## src/rtl/inst_loader_pkg.sv

```systemverilog
// Shared defines for the instruction loader: core widths, stream length width
// and the loader state encoding.
package inst_loader_pkg;

  localparam int DEF_CPU_WIDTH    = 32;
  localparam int DEF_REG_WIDTH    = 32;
  localparam int LOADER_LEN_WIDTH = 16;

  typedef enum logic [2:0] {
    ST_IDLE   = 3'd0,
    ST_LEN_LO = 3'd1,
    ST_LEN_HI = 3'd2,
    ST_DATA   = 3'd3,
    ST_FLUSH  = 3'd4,
    ST_DONE   = 3'd5,
    ST_ERR    = 3'd6
  } loader_state_e;

  // States in which the loader accepts stream bytes.
  function automatic logic is_rx_state(input loader_state_e s);
    return (s == ST_LEN_LO) || (s == ST_LEN_HI) || (s == ST_DATA);
  endfunction

endpackage

```

## src/rtl/inst_loader_word_assembler.sv

```systemverilog
// Packs stream bytes little-endian into 32-bit words. word/word_valid are
// presented in the same cycle as the fourth byte's transfer so the parent can
// register the memory write at that very edge.
module word_assembler
  import inst_loader_pkg::*;
(
  input  logic                     clk,
  input  logic                     rst_n,
  input  logic                     clr,
  input  logic                     byte_fire,
  input  logic [7:0]               byte_data,
  output logic [DEF_CPU_WIDTH-1:0] word,
  output logic                     word_valid
);

  logic [1:0]               cnt_q, cnt_d;
  logic [DEF_CPU_WIDTH-1:0] shift_q, shift_d;

  // Shift each byte in from the top so byte 0 ends up in bits [7:0].
  always_comb begin
    cnt_d   = cnt_q;
    shift_d = shift_q;
    if (clr) begin
      cnt_d   = '0;
      shift_d = '0;
    end else if (byte_fire) begin
      cnt_d   = cnt_q + 2'd1;
      shift_d = {byte_data, shift_q[DEF_CPU_WIDTH-1:8]};
    end
  end

  // Byte counter and shift register.
  always_ff @(posedge clk or negedge rst_n) begin
    if (!rst_n) begin
      cnt_q   <= '0;
      shift_q <= '0;
    end else begin
      cnt_q   <= cnt_d;
      shift_q <= shift_d;
    end
  end

  assign word       = {byte_data, shift_q[DEF_CPU_WIDTH-1:8]};
  assign word_valid = byte_fire && !clr && (cnt_q == 2'd3);

endmodule

```

## src/rtl/inst_loader.sv

```systemverilog
// Boot-time instruction loader: receives a length-prefixed byte stream, writes
// the packed words to instruction memory from address 0, then enables the core.
module inst_loader
  import inst_loader_pkg::*;
#(
  parameter int ADDR_WIDTH = 8,
  parameter int CPU_WIDTH  = DEF_CPU_WIDTH
) (
  input  logic                  clk,
  input  logic                  rst_n,
  input  logic                  start,
  input  logic                  byte_valid,
  input  logic [7:0]            byte_data,
  output logic                  byte_ready,
  output logic                  mem_wen,
  output logic [ADDR_WIDTH-1:0] mem_waddr,
  output logic [CPU_WIDTH-1:0]  mem_wdata,
  output logic                  cpu_ena,
  output logic                  busy,
  output logic                  done,
  output logic                  err
);

  // One extra bit so a full-memory load (N = 2^ADDR_WIDTH) counts cleanly.
  localparam int CNT_W = ADDR_WIDTH + 1;
  localparam logic [CNT_W-1:0] CNT_ONE = CNT_W'(1);

  loader_state_e               state_q, state_d;
  logic [LOADER_LEN_WIDTH-1:0] len_q, len_d;
  logic [CNT_W-1:0]            wcnt_q, wcnt_d;
  logic                        wen_q, wen_d;
  logic [ADDR_WIDTH-1:0]       waddr_q, waddr_d;
  logic [CPU_WIDTH-1:0]        wdata_q, wdata_d;
  logic                        byte_ready_q, byte_ready_d;
  logic                        busy_q, busy_d;
  logic                        done_q, done_d;
  logic                        err_q, err_d;
  logic                        cpu_ena_q, cpu_ena_d;

  logic                        byte_fire;
  logic                        data_fire;
  logic                        asm_clr;
  logic                        word_valid;
  logic [CPU_WIDTH-1:0]        word;
  logic [LOADER_LEN_WIDTH-1:0] len_full;
  logic                        len_too_big;
  logic                        last_word;

  assign byte_fire   = byte_valid && byte_ready_q;
  assign data_fire   = byte_fire && (state_q == ST_DATA);
  assign len_full    = {byte_data, len_q[7:0]};
  assign len_too_big = 32'(len_full) > (32'd1 << ADDR_WIDTH);
  assign last_word   = (32'(wcnt_q) + 32'd1) == 32'(len_q);

  word_assembler u_word_assembler (
    .clk        (clk),
    .rst_n      (rst_n),
    .clr        (asm_clr),
    .byte_fire  (data_fire),
    .byte_data  (byte_data),
    .word       (word),
    .word_valid (word_valid)
  );

  // Next-state logic, write strobe and status flags derived from the next state
  // so that every output is a plain register.
  always_comb begin
    state_d = state_q;
    len_d   = len_q;
    wcnt_d  = wcnt_q;
    asm_clr = 1'b0;
    wen_d   = 1'b0;
    waddr_d = waddr_q;
    wdata_d = wdata_q;
    case (state_q)
      ST_IDLE, ST_DONE, ST_ERR: begin
        if (start) state_d = ST_LEN_LO;
      end
      ST_LEN_LO: begin
        if (byte_fire) begin
          len_d[7:0] = byte_data;
          state_d    = ST_LEN_HI;
        end
      end
      ST_LEN_HI: begin
        if (byte_fire) begin
          len_d = len_full;
          if (len_full == '0) begin
            state_d = ST_DONE;
          end else if (len_too_big) begin
            state_d = ST_ERR;
          end else begin
            wcnt_d  = '0;
            asm_clr = 1'b1;
            state_d = ST_DATA;
          end
        end
      end
      ST_DATA: begin
        if (word_valid) begin
          wen_d   = 1'b1;
          waddr_d = wcnt_q[ADDR_WIDTH-1:0];
          wdata_d = word;
          wcnt_d  = wcnt_q + CNT_ONE;
          if (last_word) state_d = ST_FLUSH;
        end
      end
      ST_FLUSH: state_d = ST_DONE;
      default:  state_d = ST_IDLE;
    endcase
    byte_ready_d = is_rx_state(state_d);
    busy_d       = is_rx_state(state_d) || (state_d == ST_FLUSH);
    done_d       = (state_d == ST_DONE);
    err_d        = (state_d == ST_ERR);
    cpu_ena_d    = (state_d == ST_DONE);
  end

  // State, counters and registered outputs.
  always_ff @(posedge clk or negedge rst_n) begin
    if (!rst_n) begin
      state_q      <= ST_IDLE;
      len_q        <= '0;
      wcnt_q       <= '0;
      wen_q        <= 1'b0;
      waddr_q      <= '0;
      wdata_q      <= '0;
      byte_ready_q <= 1'b0;
      busy_q       <= 1'b0;
      done_q       <= 1'b0;
      err_q        <= 1'b0;
      cpu_ena_q    <= 1'b0;
    end else begin
      state_q      <= state_d;
      len_q        <= len_d;
      wcnt_q       <= wcnt_d;
      wen_q        <= wen_d;
      waddr_q      <= waddr_d;
      wdata_q      <= wdata_d;
      byte_ready_q <= byte_ready_d;
      busy_q       <= busy_d;
      done_q       <= done_d;
      err_q        <= err_d;
      cpu_ena_q    <= cpu_ena_d;
    end
  end

  assign byte_ready = byte_ready_q;
  assign mem_wen    = wen_q;
  assign mem_waddr  = waddr_q;
  assign mem_wdata  = wdata_q;
  assign cpu_ena    = cpu_ena_q;
  assign busy       = busy_q;
  assign done       = done_q;
  assign err        = err_q;

endmodule

```

## config.mk

```make
export PLATFORM = ihp-sg13g2
export DESIGN_NAME = inst_loader
export DESIGN_NICKNAME = d
export VERILOG_FILES = /design/src/rtl/inst_loader_pkg.sv /design/src/rtl/inst_loader_word_assembler.sv /design/src/rtl/inst_loader.sv
export SDC_FILE = /design/constraint.sdc
export NUM_CORES = 1
export LEC_CHECK = 0
export BUFFER_PORTS_ARGS = -buffer_cell sg13g2_buf_2
export CAP_MARGIN = 10
export CORE_MARGIN = 20
export CORE_UTILIZATION = 40
export DETAILED_ROUTE_END_ITERATION = 16
export SLEW_MARGIN = 5
export SYNTH_ARGS = -nofsm -noshare
export SYNTH_HDL_FRONTEND = slang
export SYNTH_SLANG_ARGS = --single-unit
export TNS_END_PERCENT = 30
```

## constraint.sdc

```tcl
create_clock -name clk -period 1.8 [get_ports clk]
set_clock_uncertainty 0.2 [all_clocks]
set_input_delay 0.36 -clock clk [delete_from_list [all_inputs] [get_ports clk]]
set_output_delay 0.36 -clock clk [all_outputs]
set_load 0.05 [all_outputs]
```

==> results of run 1 <==
[cell families (layout without fill, tap and decap cells)]
group	after synthesis	after routing	share of synthesized area
buffers and inverters	24	158	0.0304
xor gates and xnor gates	7	7	0.0127
DFF	99	99	0.607
muxes	63	63	0.143
AOI/OAI and AO/OA	61	61	0.0729
and+or+nand+nor	121	121	0.134
[worst max-delay path, cell delays in order (launching register included)]
cell,delay [ns]
sg13g2_dfrbpq_1,0.23
sg13g2_nand3b_1,0.21
sg13g2_nor4_1,0.25
sg13g2_nand3_1,0.12
sg13g2_buf_4,0.11
sg13g2_and2_1,0.09
sg13g2_buf_4,0.11
sg13g2_o21ai_1,0.10
sg13g2_o21ai_1,0.06
[power by group through the flow]
stage / clock [mW] / combinational (mW) / sequential (mW)
after global placement: 0 / 2.16 / 4.70
after CTS: 2.04 / 2.21 / 4.69
after detailed placement: 0 / 2.20 / 4.71
after global routing: 2.11 / 2.35 / 4.77
final: 2.01 / 2.17 / 4.67
after floorplan: 0 / 1.02 / 5.20
[cells in the final DEF, fill, tap and decap left out, drive strengths merged, types with 4 or more instances in the layout]
master | Yosys | layout
nor2 | 18 | 18
nor4 | 6 | 6
or2 | 4 | 4
nor2b | 6 | 6
nand2 | 49 | 49
nor3 | 6 | 6
a21oi | 29 | 29
nand3 | 11 | 11
inv | 7 | 20
dfrbpq | 99 | 99
or4 | 5 | 5
o21ai | 25 | 25
mux2 | 63 | 63
xnor2 | 5 | 5
nand2b | 6 | 6
buf | 17 | 138
and2 | 4 | 4
[state kept, by name, summed over array words and instances, names as in the netlist, 2 cells and up]
| signal | flops |
|---|---|
| state_q | 3 |
| mem_wdata | 32 |
| u_word_assembler.shift_q | 24 |
| len_q | 16 |
| u_word_assembler.cnt_q | 2 |
| wcnt_q | 9 |
| mem_waddr | 8 |
[metal layers]
metal / wire length (microns) / vias up / share of wire
Metal5: 0 / - / 0
Metal4: 69 / 0 / 0.0049
Metal3: 6640 / 16 / 0.47
Metal2: 7300 / 1435 / 0.52
Metal1: - / 1650 / -
[cell type report]
| cell class | count | area [sq um] | share of cell area |
|---|---|---|---|
| clock inverters | 13 | 70.8 | 0.00733 |
| inverters | 7 | 45.4 | 0.00470 |
| clock buffers | 17 | 749 | 0.0776 |
| flip-flops and latches | 99 | 4850 | 0.502 |
| multi-input cells | 252 | 2890 | 0.300 |
| repair buffers | 121 | 1050 | 0.109 |
[how the worst max path moves through the flow]
stage,from,end,slack (ns),cells past startpoint
global placement,byte_data[5],wcnt_q[8],0.04,9
detailed placement,byte_data[5],wcnt_q[2],0.02,9
finish,state_q[2],wcnt_q[8],0.20,8
floorplan,byte_ready,u_word_assembler.cnt_q[0],0.21,7
CTS,state_q[2],wcnt_q[2],0.20,8
global route,state_q[2],wcnt_q[1],0.05,8
[stage by stage]
step,cell area [sq um],utilization,hold slack [ns],setup slack [ns],std cells
floorplan,7990,-,0.0766,0.211,375
global placement,8840,0.460,0.0746,0.0380,479
detailed placement,8840,0.460,0.0779,0.0184,479
CTS,9660,0.503,0.0713,0.204,509
global route,9660,0.503,0.0938,0.0535,509
finish,9660,0.503,0.0815,0.198,509
==> reports/summary.md, run 1 <==
* fraction of final layout cells sized beyond drive strength 1: 0.187
* total I/O pin count: 58
* Synth Net Count: 387
* critical path arrival: 1.57 ns
* clock buffers created by TritonCTS: 17
* setup slack, reg-to-reg: 0.20 ns
* overall routing resource usage: 0.0586
* vias in the first global route: 3342
* antenna-violating nets left: 0
* crit path time final: 1.60 ns
* share of the synthesized area in the top cell type: 0.607
* global routing usage on Metal2: 0.140
* Pint: 6.50 mW
* post-cts sizing count: 0
* power per unit of standard cell area: 916 nW/um^2
* Slew Limit Fails: 0
* initial DRC count: 113
* Die Wd: 181 microns
* total wire length after detailed routing: 14000 microns
* capturing point of the worst reg2reg path: wcnt_q[8]
* Initial Util: 0.416
* source of the worst hold timing path: mem_waddr[3]
* final layout net count: 510
* count of synthesis-stage warnings from yosys: 1
* critical path startpoint category: flip-flop
* overall power of the completed layout: 8.85 mW
* headroom to the max-slew limit: 0.888
* busiest grt layer: Metal2
* CTS clock-pin slew for the worst setup and hold paths: 0.03 ns
* final setup vio count: 0
* Clock Tree Root: sg13g2_buf_8
* outcome: finished with violations
* later-pin clock latency in the skew report: 0.29 ns
* placeable core area: 19200 sq um
* # DRC: 0
* Register-to-Register Path Depth: 8
* setup TNS: 0 ns
* total grt overflow: 0
* die height: 181 microns
* number of sinks on the clock net: 99
* violations in the final reports: fanout limit
* initial antenna violation count: 0
* final hold vios: 0
* maximum number of pins on one net before global-route repair: 17
* IR drop worst, VDD: 6.06 mV
* register bit total from synthesis: 99
* part of the total power dissipated in the clock network: 0.227
* slew of the pin with the lowest slew margin: 0.280 ns
* standard-cell rows: 36
* maximum fanout encountered on the critical timing path: 8
* count of cells along the worst hold path: 2
* first-pass GRT wire length: 22000 microns
* die area: 32900 sq um
* startpoint-to-endpoint class of the critical path: reg -> reg
* Avg Cell Area, Syn: 21.3 sq um
* net switching component of the power: 2.35 mW
* Worst setup EP type: flip-flop
* drt first pass iters: 4
* vias per std cell: 6.09
* Netlist Area Pre-Place: 7990 sq um
* fraction of power spent switching nets: 0.265
* peak clock frequency supported by timing: 0.624 GHz
* Layout Area Growth over Synthesis: 20.9%
* count leader, synth: sg13g2_dfrbpq_1
* most area-hungry cell type in the Yosys netlist: sg13g2_dfrbpq_1
* max-capacitance violation count: 0
* required time of the critical path: 1.77 ns
* Cell variety after synth: 34
* routed vias: 3101
* dominant register cell in the synthesized netlist: sg13g2_dfrbpq_1
* max-fanout violation count: 1
* Detail Placement HPWL: 10700 microns
* Max Root-Sink Buffers: 2
* number of buffer cells added on primary ports: 57
* Gate power share: 0.246
* post-synthesis cell count: 375
* Layout fillers: 1066
* n_diodes: 0
* cells taking the most area after synthesis: sg13g2_dfrbpq_1 (61%), sg13g2_mux2_1 (14%), sg13g2_nand2_1 (4.5%)
* Hold EP: mem_waddr[3]
* setup bufs post-CTS: 0
* hold buffers post-CTS: 0
* min-delay worst type: reg -> reg
* share of total power in sequential cells: 0.527
* number of tap cells added at floorplan: 0
* global-route Metal3 utilization: 0.0985
* clock tree from TritonCTS: done
* post-route clock period utilization: 0.890
* global-route Metal4 utilization: 0
* static leakage: 663 nW
* routed wirelength normalized by instance count: 27.5 microns
* RSZ-0062 raised after global routing: false
* Post-synth top cells: sg13g2_dfrbpq_1 (99), sg13g2_mux2_1 (63), sg13g2_nand2_1 (49)
* routability-driven placement congestion ratio: 0.497
* H-tree Lvls: 4
* fraction of the yosys area taken by sequential cells: 0.607
* r2r startpoint: state_q[2]
Note: power is estimated with default switching activity, not from simulation.
==> run 2: changes to the inputs <==
--- a/config.mk
+++ b/config.mk
@@ -13,5 +13,6 @@
 export SLEW_MARGIN = 5
 export SYNTH_ARGS = -nofsm -noshare
 export SYNTH_HDL_FRONTEND = slang
+export SYNTH_HIERARCHICAL = 1
 export SYNTH_SLANG_ARGS = --single-unit
 export TNS_END_PERCENT = 30
==> reports/summary.md, run 2 <==
* # DRC: 0, unchanged
* final setup vio count: 55, +55
* Slowest-stage cell, CP: sg13g2_dfrbpq_2
* top layer used by detailed routing: Metal4
* CP most frequent cell: sg13g2_a221oi_1
* post-route clock period utilization: 1.04, +0.152
* Layout fillers: 1126, +5.6%
* n_diodes: 0, unchanged
* die height: 184 microns, +1.6%
* Die Wd: 184 microns, +1.6%
* Cell variety after synth: 33, -2.9%
* most area-hungry cell type in the Yosys netlist: sg13g2_dfrbpq_1
* vias in the first global route: 3581, +7.2%
* detailed-routed wire length on Metal3: 7080 microns, +6.6%
* min-delay worst type: in -> async
* share of the synthesized area in the top cell type: 0.583, -0.0238
* flip-flop count of the largest register after layout: 32, unchanged
* Final Util: 0.511, +0.00797
* H-tree Lvls: 4, unchanged
* later-pin clock latency in the skew report: 0.30 ns, about the same
* routed wirelength normalized by instance count: 27.3 microns, -0.77%
* number of sinks on the clock net: 99, unchanged
* Max Root-Sink Buffers: 2, unchanged
* setup slack, reg-to-reg: -0.08 ns, -0.27 ns
* power per unit of standard cell area: 892 nW/um^2, -2.7%
* number of tap cells added at floorplan: 0, unchanged
* violations in the final reports: fanout limit, setup timing
* fraction of final layout cells sized beyond drive strength 1: 0.223, +0.0368
* startpoint-to-endpoint class of the critical path: reg -> reg
* antenna-violating nets left: 0, unchanged
* Clock Tree Root: sg13g2_buf_8
* Sequential cell area: 4860 sq um, +0.15%
* final hold vios: 0, unchanged
* drt first pass iters: 4, unchanged
* cell area after placement: 9210 sq um, +4.2%
* peak clock frequency supported by timing: 0.533 GHz, -15%
* Worst setup EP type: flip-flop
* total I/O pin count: 58, unchanged
* total wire length after detailed routing: 15400 microns, +10%
* count of synthesis-stage warnings from yosys: 4, +3
* Crit path largest cell delay: 0.20 ns, -0.05 ns
* CTS clock-pin slew for the worst setup and hold paths: 0.03 ns, about the same
* Post-synth top cells: sg13g2_dfrbpq_1 (99), sg13g2_mux2_1 (56), sg13g2_a21oi_1 (36), sg13g2_nand2_1 (36), sg13g2_nand2b_1 (28)
* clock buffers created by TritonCTS: 17, unchanged
* total grt overflow: 0, unchanged
* critical path startpoint category: flip-flop
* most common cell after layout, fill and taps aside: sg13g2_dfrbpq_1
* worst slack at placement: -0.274 ns, -0.292 ns
* routability-driven placement congestion ratio: 0.515, +3.5%
* RSZ-0062 raised after global routing: true
* final layout net count: 563, +10%
* initial antenna violation count: 0, unchanged
* post-synthesis cell count: 404, +7.7%
* Metal4 wirelength from detailed routing: 130 microns, +88%
* slew of the pin with the lowest slew margin: 0.364 ns, +0.0846 ns
* Avg Cell Area, Syn: 20.6 sq um, -3.4%
* dominant register cell in the synthesized netlist: sg13g2_dfrbpq_1
* number of buffer cells added on primary ports: 57, unchanged
* placeable core area: 20100 sq um, +4.9%
* WL Metal2: 8190 microns, +12%
* max-fanout violation count: 1, unchanged
* worst path setup slack after routing: -0.0758 ns, -0.274 ns
* Initial Util: 0.413, -0.00312
* highest-count cells in the layout ignoring fill and taps: sg13g2_dfrbpq_1 (95), sg13g2_buf_1 (80), sg13g2_buf_2 (69)
* register bit total from synthesis: 99, unchanged
* r2r startpoint: byte_ready
* headroom to the max-slew limit: 0.855, -0.0337
* Register-to-Register Path Depth: 11, +3
* kind of cell adding the most delay to the critical path: simple AND/OR/NAND/NOR gates
* worst slack on hold paths: 0.0972 ns, +0.0157 ns
* Final Non-Filler Cells: 564, +11%
* required time of the critical path: 1.75 ns, -0.02 ns
* area used by multi-input combinational logic: 3060 sq um, +5.9%
* fin area: 10300 sq um, +6.5%
* vias per std cell: 6.07, -0.35%
* setup TNS: -2.74 ns, -2.74 ns
* overall power of the completed layout: 9.17 mW, +3.6%
* cell count along the critical path: 11, +3
* capturing point of the worst reg2reg path: state_q[2]
* Slew Limit Fails: 0, unchanged
* Post-Place Cells: 517, +7.9%
* first-pass GRT wire length: 24000 microns, +9.4%
* Synth Net Count: 416, +7.5%
* fraction of the yosys area taken by sequential cells: 0.583, -0.0238
* IR drop worst, VDD: 13.8 mV, +130%
* maximum fanout encountered on the critical timing path: 4, -4
* static leakage: 684 nW, +3.1%
* routed vias: 3424, +10%
* standard-cell rows: 37, +2.8%
* max-capacitance violation count: 0, unchanged
* Netlist Area Pre-Place: 8310 sq um, +4.1%
* initial DRC count: 122, +8.0%
* Layout Area Growth over Synthesis: 23.8%
* count leader, synth: sg13g2_dfrbpq_1
* maximum number of pins on one net before global-route repair: 17, unchanged
* outcome: finished with violations
* cells taking the most area after synthesis: sg13g2_dfrbpq_1 (58%), sg13g2_mux2_1 (12%), sg13g2_a21oi_1 (3.9%)
* critical path arrival: 1.83 ns, +0.26 ns
* WP buf/inv: 1, -1
* Detail Placement HPWL: 11500 microns, +7.3%
* clock tree from TritonCTS: done
* Critical Path, Cell by Cell: nand2_2, buf_1, nor4_2, a221oi_1, nor2b_1, nor2b_2, nand3_1, a221oi_1, and4_1, nand2_1, o21ai_1
* overall routing resource usage: 0.0623, +0.00375
* crit path time final: 1.88 ns, +0.274 ns
* die area: 33900 sq um, +3.2%
[run 2: cell count changes after synthesis, sizes merged, moves of 5 or more]
cell,delta
nand2b,+22
buf,+13
a21oi,+10
nand2,-10
o21ai,-9
inv,+7
nand3,-7
nor2b,+6
mux2,-5
[run 2: final cells by class]
cell class,count,area share
Inverter,14,0.00758
Sequential cell,99,0.472
Multi-Input combinational cell,261,0.298
Clock inverter,13,0.00688
Clock buffer,19,0.0742
Timing Repair Buffer,158,0.141
[run 2: repair_timing]
item	CTS	global route
resized for setup	14	12
setup buffers	12	5
setup endpoints to repair	57	70
gates cloned	0	0
hold buffers	0	0
pin swaps	8	9
[run 2: routing by layer]
layer   GRT usage  vias to the layer above
Metal1          -                     1781
Metal2      0.153                     1606
Metal3      0.102                       37
Metal4          0                        0
Metal5          0                        -
[run 2: where the power goes]
part           total [mW]  switching [mW]  internal [mW]
Sequential           4.64           0.382           4.26
Clock                2.04           0.675           1.36
Combinational        2.49            1.51          0.980
Total                9.17            2.57           6.60
[run 2: logic make-up after synthesis]
kind of cell           Yosys count  share of synthesized area
AO/OA/AOI/OAI                   63                     0.0746
XOR/XNOR                         8                     0.0140
buffers and inverters           44                     0.0546
flip-flops                      99                      0.583
multiplexers                    58                      0.127
AND/OR/NAND/NOR                132                      0.146
[run 2: how the worst max path moves through the flow]
stage                             from      endpoint  slack (ns)
after CTS                     len_q[3]  mem_waddr[5]       -0.03
after global placement    byte_data[7]     wcnt_q[3]       -0.24
after global routing          len_q[6]    state_q[2]       -0.17
after floorplan             byte_valid    state_q[0]       -0.14
after detailed placement  byte_data[6]     wcnt_q[3]       -0.27
final                       byte_ready    state_q[2]       -0.08
==> run 3: changes to the inputs <==
--- a/config.mk
+++ b/config.mk
@@ -10,6 +10,7 @@
 export CORE_MARGIN = 20
 export CORE_UTILIZATION = 40
 export DETAILED_ROUTE_END_ITERATION = 16
+export PLACE_DENSITY = 0.57
 export SLEW_MARGIN = 5
 export SYNTH_ARGS = -nofsm -noshare
 export SYNTH_HDL_FRONTEND = slang
==> reports/summary.md, run 3 (same netlist as run 2, synthesis figures left out) <==
* max-fanout violation count: 1, unchanged
* source of the worst hold timing path: u_word_assembler/shift_q[20]
* violations in the final reports: fanout limit, setup timing
* critical path arrival: 1.89 ns, +0.06 ns
* critical path startpoint category: flip-flop
* net switching component of the power: 2.58 mW, +0.34%
* Register-to-Register Path Depth: 14, +3
* Layout Area Growth over Synthesis: 26.1%
* worst path setup slack after routing: -0.131 ns, -0.0552 ns
* n_diodes: 0, unchanged
* fraction of power spent switching nets: 0.278, -0.00261
* initial DRC count: 155, +27%
* overall routing resource usage: 0.0643, +0.00198
* Detail Placement HPWL: 11800 microns, +3.2%
* Worst setup EP type: flip-flop
* Gate power share: 0.282, +0.010
* standard-cell rows: 37, unchanged
* vias in the first global route: 3628, +1.3%
* first-pass GRT wire length: 24500 microns, +1.9%
* power per unit of standard cell area: 886 nW/um^2, -0.63%
* part of the total power dissipated in the clock network: 0.219, -0.003
* startpoint-to-endpoint class of the critical path: reg -> reg
* number of tap cells added at floorplan: 0, unchanged
* drt first pass iters: 4, unchanged
* # DRC: 0, unchanged
* max-capacitance violation count: 0, unchanged
* outcome: finished with violations
* total wire length after detailed routing: 15600 microns, +0.99%
* Slew Limit Fails: 0, unchanged
* post-route clock period utilization: 1.07, +0.0307
* placeable core area: 20100 sq um, unchanged
* routability-driven placement congestion ratio: 0.521, +1.3%
* flip-flop count of the largest register after layout: 32, unchanged
* Clock Tree Root: sg13g2_buf_8
* Crit path largest cell delay: 0.18 ns, -0.02 ns
* timing startpoint of the critical path: len_q[2]
* share of total power in sequential cells: 0.499, -0.007
* Critical Path, Cell by Cell: nor4_2, buf_1, nand2_2, nor2_2, a221oi_1, nor2b_1, nor2b_2, buf_1, inv_2, nor2_2, buf_4, buf_2, nand2_1, a22oi_1
* die area: 33900 sq um, unchanged
* min-delay worst type: reg -> reg
* final setup vio count: 53, -3.6%
* clock tree from TritonCTS: done
* later-pin clock latency in the skew report: 0.30 ns, about the same
* routed wirelength normalized by instance count: 26.7 microns, -2.3%
* Max Root-Sink Buffers: 2, unchanged
* Layout fillers: 1130, +0.36%
* RSZ-0062 raised after global routing: true
* fraction of final layout cells sized beyond drive strength 1: 0.209, -0.0141
* Pint: 6.71 mW, +1.6%
* initial antenna violation count: 0, unchanged
* IR drop worst, VDD: 19.6 mV, +42%
* final layout net count: 582, +3.4%
* highest-count cells in the layout ignoring fill and taps: sg13g2_dfrbpq_1 (97), sg13g2_buf_1 (97), sg13g2_buf_2 (65)
* worst slack at placement: -0.365 ns, -0.0905 ns
* H-tree Lvls: 4, unchanged
* CTS clock-pin slew for the worst setup and hold paths: 0.03 ns, about the same
* number of buffer cells added on primary ports: 57, unchanged
* maximum number of pins on one net before global-route repair: 17, unchanged
* r2r startpoint: len_q[2]
* number of sinks on the clock net: 99, unchanged
* total I/O pin count: 58, unchanged
* Final Util: 0.521, +0.00982
* Die Wd: 184 microns, unchanged
* clock buffers created by TritonCTS: 17, unchanged
* routed vias: 3445, +0.61%
* count of cells along the worst hold path: 2
* antenna-violating nets left: 0, unchanged
* peak clock frequency supported by timing: 0.518 GHz, -2.9%
* Slowest-stage cell, CP: sg13g2_dfrbpq_1
* slew of the pin with the lowest slew margin: 0.331 ns, -0.0328 ns
* total grt overflow: 0, unchanged
* required time of the critical path: 1.76 ns, about the same
* hold buffers post-CTS: 0, unchanged
* vias per std cell: 5.91, -2.7%
* die height: 184 microns, unchanged
* final hold vios: 0, unchanged
* crit path time final: 1.93 ns, +0.0552 ns
* headroom to the max-slew limit: 0.868, +0.0131
* maximum fanout encountered on the critical timing path: 8, +4
* static leakage: 674 nW, -1.4%
* Initial Util: 0.413, unchanged
[run 3: cell count changes in the layout (fill, tap and decap cells not counted), moves of 3 or more]
cell	change
sg13g2_buf_8	+5
sg13g2_a21oi_1	+3
sg13g2_buf_1	+17
sg13g2_a21oi_2	-3
sg13g2_buf_2	-4
[run 3: through the flow]
stage	total power, mW	hold WS [ns]	area (sq um)	TNS [ns]	instances
after floorplan	6.35	0.0797	8380	-6.59	404
after detailed placement	7.17	0.0986	9340	-20.35	530
after CTS	9.33	0.0815	10400	-3.63	580
after global routing	9.69	0.107	10500	-10.52	583
final	9.29	0.0966	10500	-3.88	583
after global placement	7.14	0.0924	9340	-19.20	530
[run 3: timing repair]
item	4_1_cts	5_1_grt
endpoints found under the hold margin	0	0
setup buffers	18	5
pin swaps	2	2
endpoints found under the setup margin	72	77
resized for setup	20	8
[run 3: power groups by stage]
stage	clock, mW	combinational, mW	sequential, mW
final	2.04	2.62	4.63
after global routing	2.14	2.83	4.72
after CTS	2.07	2.62	4.65
after detailed placement	0	2.51	4.67
after global placement	0	2.48	4.66
after floorplan	0	1.04	5.30
[run 3: path summary, 6_finish.rpt]
| path | end | slack [ns] |
|---|---|---|
| max in group asynchronous | u_word_assembler/shift_q[13] | 0.86 |
| worst min-delay path | u_word_assembler/shift_q[12] | 0.1 |
| worst min register to register | u_word_assembler/shift_q[12] | 0.1 |
| worst max-delay path | wcnt_q[3] | -0.13 |
| worst max register to register | wcnt_q[3] | -0.13 |
| min in group asynchronous | mem_wdata[22] | 0.14 |
[run 3: worst max-delay path: cells and delay by family, from the launching register on]
family | cells | cell delay [ns]
DFF | 1 | 0.18
and+or+nand+nor | 7 | 0.73
AOI/OAI and AO/OA | 2 | 0.19
buffers and inverters | 5 | 0.49
[run 3: cell type report]
type | count | area (sq um) | area share
timing repair buffer | 177 | 1670 | 0.160
clock inverter | 13 | 70.8 | 0.00675
clock buffer | 19 | 764 | 0.0728
inverter | 14 | 78.0 | 0.00744
multi-input combinational | 261 | 3050 | 0.290
sequential | 99 | 4850 | 0.463
[run 3: metal layers]
| layer | track usage | up-vias | wire (microns) |
|---|---|---|---|
| Metal5 | 0 | - | 0 |
| Metal1 | - | 1834 | - |
| Metal4 | 0.000401 | 0 | 206 |
| Metal2 | 0.154 | 1559 | 7880 |
| Metal3 | 0.108 | 52 | 7470 |
